==> config.mk <==
export PLATFORM = ihp-sg13g2
export DESIGN_NAME = dcache_refill_unit
export DESIGN_NICKNAME = d
export VERILOG_FILES = /design/src/rtl/dcache_pkg.sv /design/src/rtl/dcache_refill_buffer.sv /design/src/rtl/dcache_refill_unit.sv
export SDC_FILE = /design/constraint.sdc
export NUM_CORES = 1
export LEC_CHECK = 0
export BUFFER_PORTS_ARGS = -buffer_cell sg13g2_buf_4
export CORE_MARGIN = 18
export CORE_UTILIZATION = 31
export CTS_CLUSTER_DIAMETER = 60
export DETAILED_ROUTE_END_ITERATION = 16
export GPL_TIMING_DRIVEN = 0
export PLACE_DENSITY = 0.56
export SLEW_MARGIN = 10
export SYNTH_ARGS = -nofsm -noshare
export SYNTH_HDL_FRONTEND = slang
export SYNTH_SLANG_ARGS = --single-unit
==> constraint.sdc <==
create_clock -name clock -period 2.95 [get_ports clock]
set_input_delay 0.885 -clock clock [delete_from_list [all_inputs] [get_ports clock]]
set_output_delay 0.885 -clock clock [all_outputs]
set_load 0.05 [all_outputs]
==> src/rtl/dcache_pkg.sv <==
// Shared data-cache constants, refill state encoding and address field helpers.
// The cache registers and hit logic slice addresses with the same helpers.
package dcache_pkg;

   localparam int DWORD_OFFSET_WIDTH = 3;
   localparam int LINE_WIDTH         = 6;
   localparam int BLOCK_OFFSET_WIDTH = 3 + DWORD_OFFSET_WIDTH;
   localparam int TAG_WIDTH          = 32 - BLOCK_OFFSET_WIDTH - LINE_WIDTH;
   localparam int BLOCK_SIZE         = 1 << DWORD_OFFSET_WIDTH;

   typedef enum logic [1:0] {
      REFILL_IDLE,
      REFILL_REQ,
      REFILL_COLLECT,
      REFILL_WRITE
   } refill_state_t;

   function automatic logic [TAG_WIDTH-1:0] addr_tag(input logic [31:0] addr);
      return addr[31:32-TAG_WIDTH];
   endfunction

   function automatic logic [LINE_WIDTH-1:0] addr_line(input logic [31:0] addr);
      return addr[LINE_WIDTH+BLOCK_OFFSET_WIDTH-1:BLOCK_OFFSET_WIDTH];
   endfunction

   function automatic logic [DWORD_OFFSET_WIDTH-1:0] addr_dword(input logic [31:0] addr);
      return addr[BLOCK_OFFSET_WIDTH-1:3];
   endfunction

   function automatic logic [31:0] block_align(input logic [31:0] addr);
      return {addr[31:BLOCK_OFFSET_WIDTH], {BLOCK_OFFSET_WIDTH{1'b0}}};
   endfunction

endpackage

==> src/rtl/dcache_refill_buffer.sv <==
// Refill block buffer: one 64-bit register per dword plus a merge mask that marks
// dwords already overwritten by committed stores, so late memory beats cannot undo them.
module dcache_refill_buffer #(
   parameter  int IDX_W = 3,
   localparam int DEPTH = 1 << IDX_W
) (
   input  logic                  clock,
   input  logic                  reset,
   input  logic                  clear,
   input  logic                  beat_we,
   input  logic [IDX_W-1:0]      beat_idx,
   input  logic [63:0]           beat_data,
   input  logic                  store_we,
   input  logic [IDX_W-1:0]      store_idx,
   input  logic [63:0]           store_data,
   output logic [64*DEPTH-1:0]   merged_block
);

   logic [DEPTH-1:0][63:0] data_q, data_d;
   logic [DEPTH-1:0]       mask_q, mask_d;

   always_comb begin
      data_d       = data_q;
      mask_d       = clear ? '0 : mask_q;
      merged_block = data_q;
      for (int j = 0; j < DEPTH; j++) begin
         if (beat_we && beat_idx == IDX_W'(j) && !mask_q[j])
            data_d[j] = beat_data;
         // A store to the same dword as a beat overrides it; it also bypasses
         // into the output so the write cycle sees it without a register delay.
         if (store_we && store_idx == IDX_W'(j)) begin
            data_d[j]               = store_data;
            mask_d[j]               = 1'b1;
            merged_block[64*j +: 64] = store_data;
         end
      end
   end

   always_ff @(posedge clock) begin
      if (reset) mask_q <= '0;
      else       mask_q <= mask_d;
   end

   always_ff @(posedge clock) begin
      data_q <= data_d;
   end

endmodule

==> src/rtl/dcache_refill_unit.sv <==
// Data-cache miss refill: requests a block from memory, collects its beats while
// merging committed stores, then writes the whole line into the cache registers.
module dcache_refill_unit
   import dcache_pkg::*;
#(
   parameter  int double_word_offset_width = DWORD_OFFSET_WIDTH,
   parameter  int line_width               = LINE_WIDTH,
   localparam int block_size               = 1 << double_word_offset_width,
   localparam int boff                     = 3 + double_word_offset_width,
   localparam int tag_width                = 32 - boff - line_width
) (
   input  logic                        clock,
   input  logic                        reset,
   input  logic                        miss_valid,
   input  logic [31:0]                 miss_address,
   output logic                        miss_ready,
   output logic                        mem_req_valid,
   output logic [31:0]                 mem_req_address,
   input  logic                        mem_req_ready,
   input  logic                        mem_resp_valid,
   input  logic [63:0]                 mem_resp_data,
   input  logic                        commit_store,
   input  logic [31:0]                 store_address,
   input  logic [63:0]                 store_data,
   output logic                        write_in,
   output logic [line_width-1:0]       write_line_index,
   output logic [64*block_size-1:0]    write_block,
   output logic [tag_width-1:0]        write_tag,
   output logic                        refill_done
);

   refill_state_t                        state_q, state_d;
   logic [31:0]                          block_addr_q, block_addr_d;
   logic [double_word_offset_width-1:0]  beat_cnt_q, beat_cnt_d;
   logic miss_ready_q, miss_ready_d;
   logic mem_req_valid_q, mem_req_valid_d;
   logic write_in_q, write_in_d;
   logic refill_done_q, refill_done_d;
   logic buf_clear, beat_we, store_we, store_hit;
   logic unused_addr_bits;

   assign unused_addr_bits = ^{store_address[2:0], miss_address[boff-1:0]};
   assign store_hit        = store_address[31:boff] == block_addr_q[31:boff];

   always_comb begin
      state_d         = state_q;
      block_addr_d    = block_addr_q;
      beat_cnt_d      = beat_cnt_q;
      miss_ready_d    = miss_ready_q;
      mem_req_valid_d = mem_req_valid_q;
      write_in_d      = 1'b0;
      refill_done_d   = 1'b0;
      buf_clear       = 1'b0;
      beat_we         = 1'b0;
      store_we        = commit_store && store_hit && state_q != REFILL_IDLE;
      case (state_q)
         REFILL_IDLE: begin
            miss_ready_d = 1'b1;
            if (miss_valid) begin
               block_addr_d    = {miss_address[31:boff], {boff{1'b0}}};
               beat_cnt_d      = '0;
               buf_clear       = 1'b1;
               miss_ready_d    = 1'b0;
               mem_req_valid_d = 1'b1;
               state_d         = REFILL_REQ;
            end
         end
         REFILL_REQ: begin
            if (mem_req_ready) begin
               mem_req_valid_d = 1'b0;
               state_d         = REFILL_COLLECT;
            end
         end
         REFILL_COLLECT: begin
            if (mem_resp_valid) begin
               beat_we    = 1'b1;
               beat_cnt_d = beat_cnt_q + 1'b1;
               if (&beat_cnt_q) begin
                  write_in_d    = 1'b1;
                  refill_done_d = 1'b1;
                  state_d       = REFILL_WRITE;
               end
            end
         end
         REFILL_WRITE: begin
            miss_ready_d = 1'b1;
            state_d      = REFILL_IDLE;
         end
         default: state_d = REFILL_IDLE;
      endcase
   end

   always_ff @(posedge clock) begin
      if (reset) begin
         state_q         <= REFILL_IDLE;
         block_addr_q    <= '0;
         beat_cnt_q      <= '0;
         miss_ready_q    <= 1'b1;
         mem_req_valid_q <= 1'b0;
         write_in_q      <= 1'b0;
         refill_done_q   <= 1'b0;
      end else begin
         state_q         <= state_d;
         block_addr_q    <= block_addr_d;
         beat_cnt_q      <= beat_cnt_d;
         miss_ready_q    <= miss_ready_d;
         mem_req_valid_q <= mem_req_valid_d;
         write_in_q      <= write_in_d;
         refill_done_q   <= refill_done_d;
      end
   end

   dcache_refill_buffer #(.IDX_W(double_word_offset_width)) u_buffer (
      .clock        (clock),
      .reset        (reset),
      .clear        (buf_clear),
      .beat_we      (beat_we),
      .beat_idx     (beat_cnt_q),
      .beat_data    (mem_resp_data),
      .store_we     (store_we),
      .store_idx    (store_address[boff-1:3]),
      .store_data   (store_data),
      .merged_block (write_block)
   );

   assign miss_ready       = miss_ready_q;
   assign mem_req_valid    = mem_req_valid_q;
   assign mem_req_address  = block_addr_q;
   assign write_in         = write_in_q;
   assign refill_done      = refill_done_q;
   assign write_line_index = block_addr_q[line_width+boff-1:boff];
   assign write_tag        = block_addr_q[31:32-tag_width];

endmodule

# Yosys cells after proc, flatten, opt, wreduce, memory -nomap -nowiden

Index checks and enable logic that the tools add are counted.

Reductions and logical operators: 63
Eq/ne operators: 22
Bitwise logic cells: 2
Add/sub/neg operators: 1
Mux-type cells: 51

Operators by type and width:

| kind                  | number |
|---|---|
| $mux W64              | 24 |
| $reduce_bool A2 Y1    | 20 |
| $eq A26 B26 Y1        | 1 |
| $logic_and A1 B1 Y1   | 26 |
| $eq A3 B3 Y1 const B  | 8 |
| $mux W1               | 16 |
| $eq A3 B2 Y1 const B  | 4 |
| $reduce_and A3 Y1     | 3 |
| $logic_not A1 Y1      | 8 |
| $mux W2               | 4 |
| $mux W8               | 1 |
| $ne A2 B2 Y1 const B  | 4 |
| $pmux W2 S4           | 1 |
| $eq A3 B1 Y1 const B  | 2 |
| $logic_not A3 Y1      | 2 |
| $mux W3               | 2 |
| $pmux W3 S2           | 1 |
| $eq A2 B2 Y1 const B  | 2 |
| $pmux W1 S2           | 2 |
| $reduce_and A4 Y1     | 1 |
| $add A3 B1 Y3 const B | 1 |
| $reduce_or A3 Y1      | 1 |
| $eq A2 B1 Y1 const B  | 1 |
| $logic_not A2 Y1      | 1 |
| other kinds (2)       | 3 |

Output and inout bits: 574
Flip-flop bits (word level): 554
Logic and storage cells: 161
Bits of input ports: 198

# Longest topological paths before layout

Gate-level depths: netlist (run 1).

Depth after elaboration: 6
Gate-level depth with buffers: 10
Depth with buffers taken out: 5

# Cells and area by module

Synthesis (run 1) repeated with hierarchy kept, for this count alone.

Cells, all modules: 3,863
Area, all modules: 62,236.6 µm²

By module, submodules not included:

| module               | times used | area an instance (µm²) | cells each |
|---|---|---|---|
| dcache_refill_buffer | 1          | 58,446.4               | 3,629 |
| dcache_refill_unit   | 1          | 3,790.3                | 234 |

# Worst setup path after synthesis (run 1)

No wires, ideal clock.

Path type: input to output
Start point: input port store_address[6]
End point: output port write_block[0]
Stages: 9
Path slack: 0.044 ns
Arrival time: 2.021 ns
Cells stage by stage: nand2b_1 nand4_1 nor4_2 buf_4 nand4_1 buf_4 buf_16 buf_16 mux2_1

Longest elaborated chain between the ends: 5

Ends and longest elaborated chain:

| item                             | RTL line                   | text |
|---|---|---|
| start, declared                  | dcache_refill_unit.sv:23   | `input logic [31:0] store_address,` |
| $eq A26 B26 Y1                   | dcache_refill_unit.sv:43   | `assign store_hit = store_address[31:boff] == block_addr_q[31:boff];` |
| $logic_and A1 B1 Y1 (2 in a row) | dcache_refill_unit.sv:55   | `store_we = commit_store && store_hit && state_q != REFILL_IDLE;` |
| $logic_and A1 B1 Y1              | dcache_refill_buffer.sv:31 | `if (store_we && store_idx == IDX_W'(j)) begin` |
| $mux W64                         | dcache_refill_buffer.sv:31 |  |
| end, declared                    | dcache_refill_unit.sv:27   | `output logic [64*block_size-1:0] write_block,` |

No other way between the ends.

# Worst setup path in the final report (run 1)

Start point: input port store_address[6]
End point: output port write_block[308]

The elaborated chain is that of the path after synthesis.

==> reports/results.txt, run 1 <==
Run status -> finished with violations
Failing checks -> fanout limit, setup timing
R2R depth -> 10
Max IR drop VDD -> 4230 uV
Crit path max fanout -> 8
Via density -> 5.76
Post-route cell area -> 0.0965 mm2
Top FF cell, synth -> dfrbpq_1
Root Buffer -> buf_16
Longest Clk Path Bufs -> 3
Placed cell areas -> 0.0792 mm2
Synth area leaders -> mux2_1, dfrbpq_1, buf_16, buf_1, buf_8
Max-Cap Viols -> 0
HP Class -> reg -> reg
GR Util Metal2 -> 0.264
Final WL -> 220,000 um
Final nets -> 4,589
RSZ-0062 raised after global routing -> yes
Reg2reg end -> u_buffer.data_q[390]
Skew-Pair Late Insertion Delay -> 0.37 ns
Metal3 usage in global routing -> 0.202
Detailed placement HPWL -> 173,000 um
Grt Metal4 use -> 0.000939
Busiest grt layer -> Metal2
1st-iter DRT viols -> 1,128
Fin crit period -> 3.43 ns
Tap cells -> 0
Synthesized area -> 0.0644 mm2
H-tree levels -> 4
Slew margin rel. -> 0.744
CP Data Required Time -> 2.07 ns
Worst clock skew -> 0.0163 ns
Total number of vias -> 25,800
Critical path class -> in -> out
Final hold violation count -> 0
Finished Layout Cells -> 4,477
Pre-antenna DRT Iters -> 5
Biggest area consumer among synthesized cells -> mux2_1
Row count -> 120
Final setup margin -> -0.482 ns
Fmax -> 0.291 GHz
Reg-to-Reg Start -> beat_cnt_q[1]
Synth cell types -> 26
Cells after Synth -> 2,735
Sequential element share of the synthesized area -> 0.421
Width of the die -> 492 um
Port bufs -> 623
Most frequent cell after synthesis -> mux2_1
Total track usage -> 0.115
Share of layout cells above drive strength 1 -> 0.295
Total clock sinks -> 554
Die height -> 492 um
Crit path DAT -> 2.55 ns
PwrDens -> 257 mW/mm2
Setup Viol. Count Final -> 512
HP Start -> u_buffer.mask_q[7]
Worst-Margin Slew -> 0.642 ns
Max-fanout violation count -> 1
Tcrit/Tclk final -> 1.16
Post-DRT Antenna Nets -> 0
Worst Hold Path Cells -> 2
Multi-input gate area -> 0.0302 mm2
Tot Pwr -> 24.8 mW
First-pass GRT wire length -> 295,000 um
Initial antenna violation count -> 6
Leak -> 8010 nW
Fillcell total -> 11,400
Max-slew violations -> 0
Starting Density -> 0.312
Largest net degree at the start of global routing -> 17
Synth top cells by count -> mux2_1, dfrbpq_1, buf_1
Post-synthesis register bit count -> 554
Syn Area/Cell -> 23.5 um2
DRC viols -> 0
Cts bufs inserted -> 123
Remaining Overflow, GRT -> 0
Hold buffer count at CTS -> 0
Hold EP -> u_buffer.mask_q[7]
IO Pins -> 772
N_diodes -> 0
Seq. cell area -> 0.0271 mm2
Number of cells in the design after placement -> 4,152
RD Place Congestion -> 0.583
Reg2Reg Setup Slack -> 0.54 ns
Die area -> 0.242 mm2
Area growth syn-to-layout -> 49.8%
Clock Pin Slew Worst Setup and Hold Paths -> 0.02 ns
Worst slack, placed -> -1.40 ns
Startpoint types -> input pin
CP Capture Type -> output pin
Synth top area share -> 0.433
Hold slack -> 0.299 ns
DR WL/cell -> 49.2 um
TritonCTS clock tree -> done
Synth warnings -> 1
Core Region -> 0.207 mm2
Vias in the first global route -> 28,600
-- routing by layer --
layer | routed length (um) | part of all wire | up-vias
Metal1 | - | - | 13000
Metal2 | 112000 | 0.51 | 12500
Metal3 | 106000 | 0.48 | 318
Metal4 | 2360 | 0.011 | 16
Metal5 | 86 | 0.00039 | -
-- report_power, final --
group / internal, mW / switching [mW] / total, mW
clock: 7.55 / 3.25 / 10.8
combinational: 1.44 / 1.62 / 3.07
sequential: 10.7 / 0.164 / 10.9
-- layout make-up --
| cell class | instances | share of cell area |
|---|---|---|
| repair buffers | 995 | 0.219 |
| flip-flops and latches | 554 | 0.281 |
| clock buffers | 163 | 0.0717 |
| inverters | 7 | 0.000395 |
| clock inverters | 48 | 0.00378 |
| plain buffers | 407 | 0.0686 |
| tie cells | 560 | 0.0421 |
| multi-input cells | 1743 | 0.313 |
-- stage by stage --
stage / setup TNS [ns] / utilization
after floorplan: 0 / -
after global placement: -289.96 / 0.375
after detailed placement: -480.45 / 0.383
after CTS: -258.96 / 0.467
after global routing: -287.94 / 0.467
final: -207.18 / 0.467
-- worst max-delay path by stage --
stage	from	end	depth (start not counted)
6_report	store_address[6]	write_block[308]	12
5_1_grt	store_address[6]	write_block[258]	12
4_1_cts	store_address[13]	write_block[131]	12
3_5_place_dp	store_address[20]	write_block[253]	13
3_3_place_gp	store_address[20]	write_block[127]	11
2_1_floorplan	store_address[6]	write_block[0]	9
-- state kept, by name, summed over array words and instances, names as in the netlist --
| signal | cells |
|---|---|
| mem_req_address | 26 |
| refill_done | 1 |
| miss_ready | 1 |
| u_buffer.mask_q | 8 |
| beat_cnt_q | 3 |
| u_buffer.data_q | 512 |
| state_q | 2 |
| mem_req_valid | 1 |
-- repair_timing --
action,4_1_cts,5_1_grt
setup buffers,111,34
setup endpoints to repair,512,512
pin swaps,10,2
cloned,0,0
resized for setup,1026,101
-- placed cells by master, fill, tap and decap left out --
cell / netlist / final
a21o_1: 1 / 1
a21oi_1: 40 / 40
a22oi_1: 2 / 2
buf_1: 239 / 473
buf_16: 80 / 322
buf_2: 9 / 9
buf_4: 46 / 151
buf_8: 55 / 610
dfrbpq_1: 554 / 554
inv_1: 7 / 20
inv_2: 0 / 24
inv_4: 0 / 11
mux2_1: 1536 / 1347
mux2_2: 0 / 189
nand2_1: 68 / 68
nand2b_1: 20 / 20
nand3_1: 5 / 5
nand4_1: 15 / 15
nor2_1: 6 / 6
nor2b_1: 2 / 2
nor2b_2: 1 / 1
nor3_1: 9 / 8
nor3_2: 0 / 1
nor4_1: 8 / 8
nor4_2: 3 / 3
o21ai_1: 7 / 7
or2_1: 2 / 2
tiehi: 1 / 554
tielo: 1 / 6
xnor2_1: 18 / 18
-- worst max-delay path, cell delays in order --
cell	delay, ns
buf_16	0.05
nand2b_1	0.06
nand4_1	0.14
nor4_2	0.32
buf_4	0.21
nand4_1	0.15
buf_8	0.14
buf_16	0.11
buf_16	0.09
buf_16	0.08
mux2_1	0.18
buf_8	0.11
-- cell families (layout without fill, tap and decap cells) --
kind of cell,Yosys count,in the layout,synth area share
multiplexers,1536,1536,0.433
AND/OR/NAND/NOR,139,139,0.0188
flip-flops,554,554,0.421
AO/OA/AOI/OAI,50,50,0.00715
XOR/XNOR,18,18,0.00406
buffers and inverters,436,1620,0.116
other,2,560,0.000225
Note: power is estimated with default switching activity, not from simulation.
==> run 2, diff against run 1 <==
- CORE_UTILIZATION: 31 -> 40
- PLACE_DENSITY: 0.56 -> 0.67
==> run 2 against run 1 <==
  * The flow still finishes with violations (fanout limit, setup timing)
  * Sequential cell count unchanged
  * Cell count down 0.65%
  * Routed wire length shrank 6.0%
  * Maximum frequency is 1.1% higher
  * Worst setup slack improved by 0.039 ns
  * Count of clock-buffer cells in the layout is 28 lower
  * Critical endpoint is now write_block[434]
  * Largest cell class unchanged
==> reports/results.txt, run 2 (synthesis gave the netlist of run 1 again) <==
RSZ-0062 raised after global routing -> yes
Hold buffer count at CTS -> 0 (unchanged)
Startpoint types -> input pin
H-tree levels -> 4 (unchanged)
Fillcell total -> 7,613 (-33%)
PwrDens -> 244 mW/mm2 (-4.8%)
DR WL/cell -> 46.5 um (-5.4%)
Die area -> 0.191 mm2 (-21%)
Port bufs -> 623 (unchanged)
Clock Pin Slew Worst Setup and Hold Paths -> 0.02 ns (about the same)
Critical path class -> in -> out
Worst-Margin Slew -> 0.651 ns (+0.00841 ns)
Initial antenna violation count -> 5 (-1)
Tcrit/Tclk final -> 1.15 (-0.0132)
Remaining Overflow, GRT -> 0 (unchanged)
Starting Density -> 0.405 (+0.0932)
Reg-to-Reg Start -> beat_cnt_q[1]
Tap cells -> 0 (unchanged)
Leak -> 5130 nW (-36%)
Area growth syn-to-layout -> 47.5%
Vias in the first global route -> 28,100 (-1.8%)
Cts bufs inserted -> 111 (-9.8%)
1st-iter DRT viols -> 1,436 (+27%)
IO Pins -> 772 (unchanged)
Width of the die -> 437 um (-11%)
CP Data Required Time -> 2.07 ns (about the same)
Die height -> 437 um (-11%)
Final WL -> 207,000 um (-6.0%)
Max IR drop VDD -> 8590 uV (+100%)
Max-fanout violation count -> 1 (unchanged)
Longest Clk Path Bufs -> 3 (unchanged)
Reg2Reg Setup Slack -> 0.56 ns (+0.02 ns)
Fmax -> 0.295 GHz (+1.1%)
Detailed placement HPWL -> 161,000 um (-6.5%)
Tot Pwr -> 23.2 mW (-6.3%)
Post-DRT Antenna Nets -> 0 (unchanged)
Seq. cell area -> 0.0271 mm2 (unchanged)
Final hold violation count -> 0 (unchanged)
Final nets -> 4,583 (-0.13%)
Reg2reg end -> u_buffer.data_q[436]
Total clock sinks -> 554 (unchanged)
Total track usage -> 0.137 (+0.0215)
Placed cell areas -> 0.0792 mm2 (unchanged)
RD Place Congestion -> 0.597 (+2.4%)
Commonest non-fill, non-tap cells in the layout -> mux2_1, buf_8, dfrbpq_1, tiehi, buf_1
CP Capture Type -> output pin
Setup tns final -> -196.44 ns (+10.73 ns)
Max reg flops -> 512 (unchanged)
Critical path endpoint -> write_block[434]
Largest reg by FF count -> u_buffer.data_q
Multi-input gate area -> 0.0301 mm2 (-0.34%)
Failing checks -> fanout limit, setup timing
Final setup margin -> -0.443 ns (+0.0388 ns)
Core Util, Final -> 0.597 (+0.130)
R2R depth -> 10 (unchanged)
TritonCTS clock tree -> done
Run status -> finished with violations
Core Region -> 0.159 mm2 (-23%)
Worst slack, placed -> -1.22 ns (+0.179 ns)
Skew-Pair Late Insertion Delay -> 0.35 ns (-0.02 ns)
Row count -> 105 (-13%)
First-pass GRT wire length -> 279,000 um (-5.3%)
Slew margin rel. -> 0.740 (-0.00335)
Commonest non-fill, non-tap cell in the layout -> mux2_1
Largest net degree at the start of global routing -> 17 (unchanged)
Root Buffer -> buf_16
Total number of vias -> 26,200 (+1.7%)
Max-Cap Viols -> 0 (unchanged)
Crit path DAT -> 2.51 ns (-0.04 ns)
Pre-antenna DRT Iters -> 5 (unchanged)
HP Class -> reg -> reg
Fin crit period -> 3.39 ns (-0.0388 ns)
Share of layout cells above drive strength 1 -> 0.278 (-0.0172)
Max-slew violations -> 0 (unchanged)
Crit path max fanout -> 8 (unchanged)
Post-route cell area -> 0.0950 mm2 (-1.5%)
Worst clock skew -> 0.0139 ns (-0.00242 ns)
N_diodes -> 0 (unchanged)
Setup crit start -> store_address[10]
Via density -> 5.90 (+2.4%)
Setup Viol. Count Final -> 512 (unchanged)
DRC viols -> 0 (unchanged)
run 2: changes by cell type in the layout (fill, tap and decap cells not counted):
cell	previous run	this run
mux2_1	1347	1403
mux2_2	189	133
buf_16	322	287
buf_8	610	619
inv_2	24	16
buf_2	9	11
inv_4	11	13
buf_1	473	474
buf_4	151	152
inv_1	20	19
run 2: metrics by stage:
step | hold WS, ns | instances
floorplan | 0.279 | 3293
global placement | 0.287 | 3916
detailed placement | 0.293 | 4152
CTS | 0.300 | 4439
global route | 0.313 | 4448
finish | 0.299 | 4448
run 2: cell type report:
cell class                 instances  share of cell area
buffer                           417              0.0742
tie                              560              0.0428
timing repair buffer             991               0.216
clock inverter                    41             0.00340
clock buffer                     135              0.0608
multi-input combinational       1743               0.316
inverter                           7            0.000401
sequential                       554               0.286
run 2: power breakdown:
part           internal, mW  switching (mW)
combinational          1.43            1.60
clock                  6.32            2.96
sequential             10.7           0.167
total                  18.5            4.73
run 2: routing by layer:
metal	up-vias	wire, um	global-route usage
Metal1	13000	-	-
Metal2	12900	105000	0.316
Metal3	428	98300	0.236
Metal4	14	3840	0.00257
Metal5	-	130	0
run 2: critical path, stage by stage:
cell     delay, ns
buf_4         0.07
xnor2_1       0.09
nand4_1       0.18
nor2_1        0.24
buf_2         0.18
nand4_1       0.18
buf_8         0.13
buf_16        0.09
buf_16        0.08
buf_16        0.08
mux2_2        0.18
buf_8         0.11
run 2: what timing repair did:
item,in CTS,in global routing
setup buffers,112,30
gates resized for setup,952,84
endpoints found under the setup margin,512,512
endpoints found under the hold margin,0,0
pin swaps,11,2
run 2: worst min path at each step:
stage	to	slack [ns]	cells past startpoint	from
after floorplan	u_buffer.mask_q[2]	0.28	2	u_buffer.mask_q[2]
after global placement	u_buffer.mask_q[6]	0.29	2	u_buffer.mask_q[6]
after detailed placement	u_buffer.mask_q[4]	0.29	2	u_buffer.mask_q[4]
after CTS	u_buffer.mask_q[4]	0.30	2	u_buffer.mask_q[4]
after global routing	u_buffer.mask_q[6]	0.31	2	u_buffer.mask_q[6]
final	u_buffer.mask_q[4]	0.30	2	u_buffer.mask_q[4]
==> run 3, diff against run 2 <==
- GPL_TIMING_DRIVEN: 0 -> unset
==> run 3 against run 2 <==
  * The run still ends with fanout limit, setup timing unresolved
  * First-iteration DRC count fell by 23%
  * Sequential cell count unchanged
  * Design area is 1.7% higher
  * Sequential power about the same
  * Non-clock buffer count up 126
  * Critical path type unchanged
==> reports/results.txt, run 3 (synthesis gave the netlist of run 1 again) <==
Total clock sinks -> 554 (unchanged)
Tap cells -> 0 (unchanged)
Max-slew violations -> 0 (unchanged)
Int Power -> 18.6 mW (+0.41%)
1st-iter DRT viols -> 1,104 (-23%)
Via density -> 5.52 (-6.5%)
Worst-Margin Slew -> 0.346 ns (-0.305 ns)
Starting Density -> 0.405 (unchanged)
Core Util, Final -> 0.607 (+0.0104)
Clock Pin Slew Worst Setup and Hold Paths -> 0.02 ns (about the same)
Cts bufs inserted -> 109 (-1.8%)
Final nets -> 4,707 (+2.7%)
Largest reg by FF count -> u_buffer.data_q
PwrDens -> 240 mW/mm2 (-1.9%)
Placed cell areas -> 0.0783 mm2 (-1.1%)
Worst-path cell chain -> buf_4 -> xnor2_1 -> nand4_1 -> nor2_2 -> buf_8 -> nand4_1 -> buf_2 -> buf_4 -> buf_16 -> buf_16 -> mux2_1 -> buf_8
HP Class -> reg -> reg
Startpoint types -> input pin
H-tree levels -> 4 (unchanged)
Max-fanout violation count -> 1 (unchanged)
DR WL/cell -> 37.4 um (-20%)
Final hold violation count -> 0 (unchanged)
Clk pwr share -> 0.399 (about the same)
Pre-antenna DRT Iters -> 4 (-1)
CP Data Required Time -> 2.07 ns (about the same)
Width of the die -> 437 um (unchanged)
Largest net degree at the start of global routing -> 17 (unchanged)
Initial antenna violation count -> 1 (-4)
RSZ-0062 raised after global routing -> yes
Share of layout cells above drive strength 1 -> 0.296 (+0.0177)
Combinational share of power -> 0.130 (about the same)
Longest Clk Path Bufs -> 3 (unchanged)
Final setup margin -> -0.377 ns (+0.0664 ns)
Run status -> finished with violations
Port bufs -> 756 (+21%)
Core Region -> 0.159 mm2 (unchanged)
Total track usage -> 0.111 (-0.0255)
Sw Share -> 0.199 (-0.00484)
Row count -> 105 (unchanged)
Die height -> 437 um (unchanged)
Psw -> 4.61 mW (-2.6%)
Crit path DAT -> 2.44 ns (-0.07 ns)
Worst slack, placed -> -0.598 ns (+0.619 ns)
Slowest CP cell -> nand4_1
Total number of vias -> 25,200 (-3.8%)
Leak -> 5070 nW (-1.3%)
Die area -> 0.191 mm2 (unchanged)
Skew-Pair Late Insertion Delay -> 0.35 ns (about the same)
Failing checks -> fanout limit, setup timing
Max reg flops -> 512 (unchanged)
Slew margin rel. -> 0.862 (+0.122)
Max IR drop VDD -> 5270 uV (-39%)
Root Buffer -> buf_16
Setup Viol. Count Final -> 512 (unchanged)
CP peak stage delay -> 0.22 ns (-0.02 ns)
First-pass GRT wire length -> 238,000 um (-15%)
Detailed placement HPWL -> 132,000 um (-18%)
Post-DRT Antenna Nets -> 0 (unchanged)
Final WL -> 171,000 um (-17%)
Remaining Overflow, GRT -> 0 (unchanged)
N_diodes -> 0 (unchanged)
Area growth syn-to-layout -> 50.0%
Crit path max fanout -> 8 (unchanged)
Critical path class -> in -> out
Commonest non-fill, non-tap cells in the layout -> mux2_1, buf_8, dfrbpq_1, tiehi, buf_1
Fin crit period -> 3.33 ns (-0.0663 ns)
Worst clock skew -> 0.0152 ns (+0.00127 ns)
RD Place Congestion -> 0.622 (+4.2%)
Post-route cell area -> 0.0966 mm2 (+1.7%)
DRC viols -> 0 (unchanged)
TritonCTS clock tree -> done
Commonest non-fill, non-tap cell in the layout -> mux2_1
Tcrit/Tclk final -> 1.13 (-0.0225)
IO Pins -> 772 (unchanged)
Sequential power share -> 0.471 (+0.002)
CP Capture Type -> output pin
Vias in the first global route -> 27,500 (-1.9%)
Max-Cap Viols -> 0 (unchanged)
Fmax -> 0.301 GHz (+2.0%)
[run 3: changes by cell type in the layout (fill, tap and decap cells not counted), sizes merged]
cell	delta
buf	+125
inv	+4
[run 3: path summary, 6_finish.rpt]
path / from / endpoint / slack (ns) / depth (start not counted)
worst max register to register: mem_req_address[18] / u_buffer.data_q[430] / 1.01 / 12
worst min register to register: u_buffer.mask_q[4] / u_buffer.mask_q[4] / 0.30 / 2
worst min-delay path: u_buffer.mask_q[4] / u_buffer.mask_q[4] / 0.30 / 2
worst max-delay path: store_address[18] / write_block[72] / -0.38 / 12
[run 3: layer usage]
metal   GRT usage  up-vias  routed length [um]
Metal1          -    13200                   -
Metal4    0.00126        4                2050
Metal2      0.261    11800               90000
Metal5          0        -                  69
Metal3      0.190      245               79100
[run 3: power groups by stage]
| stage | sequential (mW) | clock, mW | combinational (mW) |
|---|---|---|---|
| after floorplan | 10.9 | 0 | 1.63 |
| after CTS | 10.9 | 9.29 | 3.00 |
| after global placement | 11.0 | 0 | 2.55 |
| after global routing | 10.9 | 9.62 | 3.16 |
| after detailed placement | 11.0 | 0 | 2.56 |
| final | 10.9 | 9.25 | 3.01 |
[run 3: area by class of cell]
cell class                 instances  area, um2
clock inverter                    45        323
clock buffer                     134       5820
fill                            7466      62400
timing repair buffer            1534      29200
tie                              560       4060
inverter                           7       38.1
multi-input combinational       1743      30000
sequential                       554      27100
[run 3: critical path, delay by kind of cell]
| family | cells | cell delay (ns) |
|---|---|---|
| xor gates and xnor gates | 1 | 0.08 |
| buffers and inverters | 7 | 0.71 |
| muxes | 1 | 0.16 |
| and+or+nand+nor | 3 | 0.58 |
[run 3: what timing repair did]
item,4_1_cts,5_1_grt
setup buffers,98,124
hold buffers,0,0
pin swaps,10,1
cloned,0,0
resized for setup,886,197
endpoints found under the setup margin,512,512
[run 3: metrics by stage]
step	std cells	hold WS [ns]	TNS [ns]	total power [mW]
final	4577	0.301	-150.82	23.2
after detailed placement	4198	0.294	-232.97	13.5
after floorplan	3293	0.279	0	12.6
after global placement	4198	0.287	-233.49	13.5
after CTS	4473	0.301	-153.88	23.2
after global routing	4577	0.318	-199.29	23.7
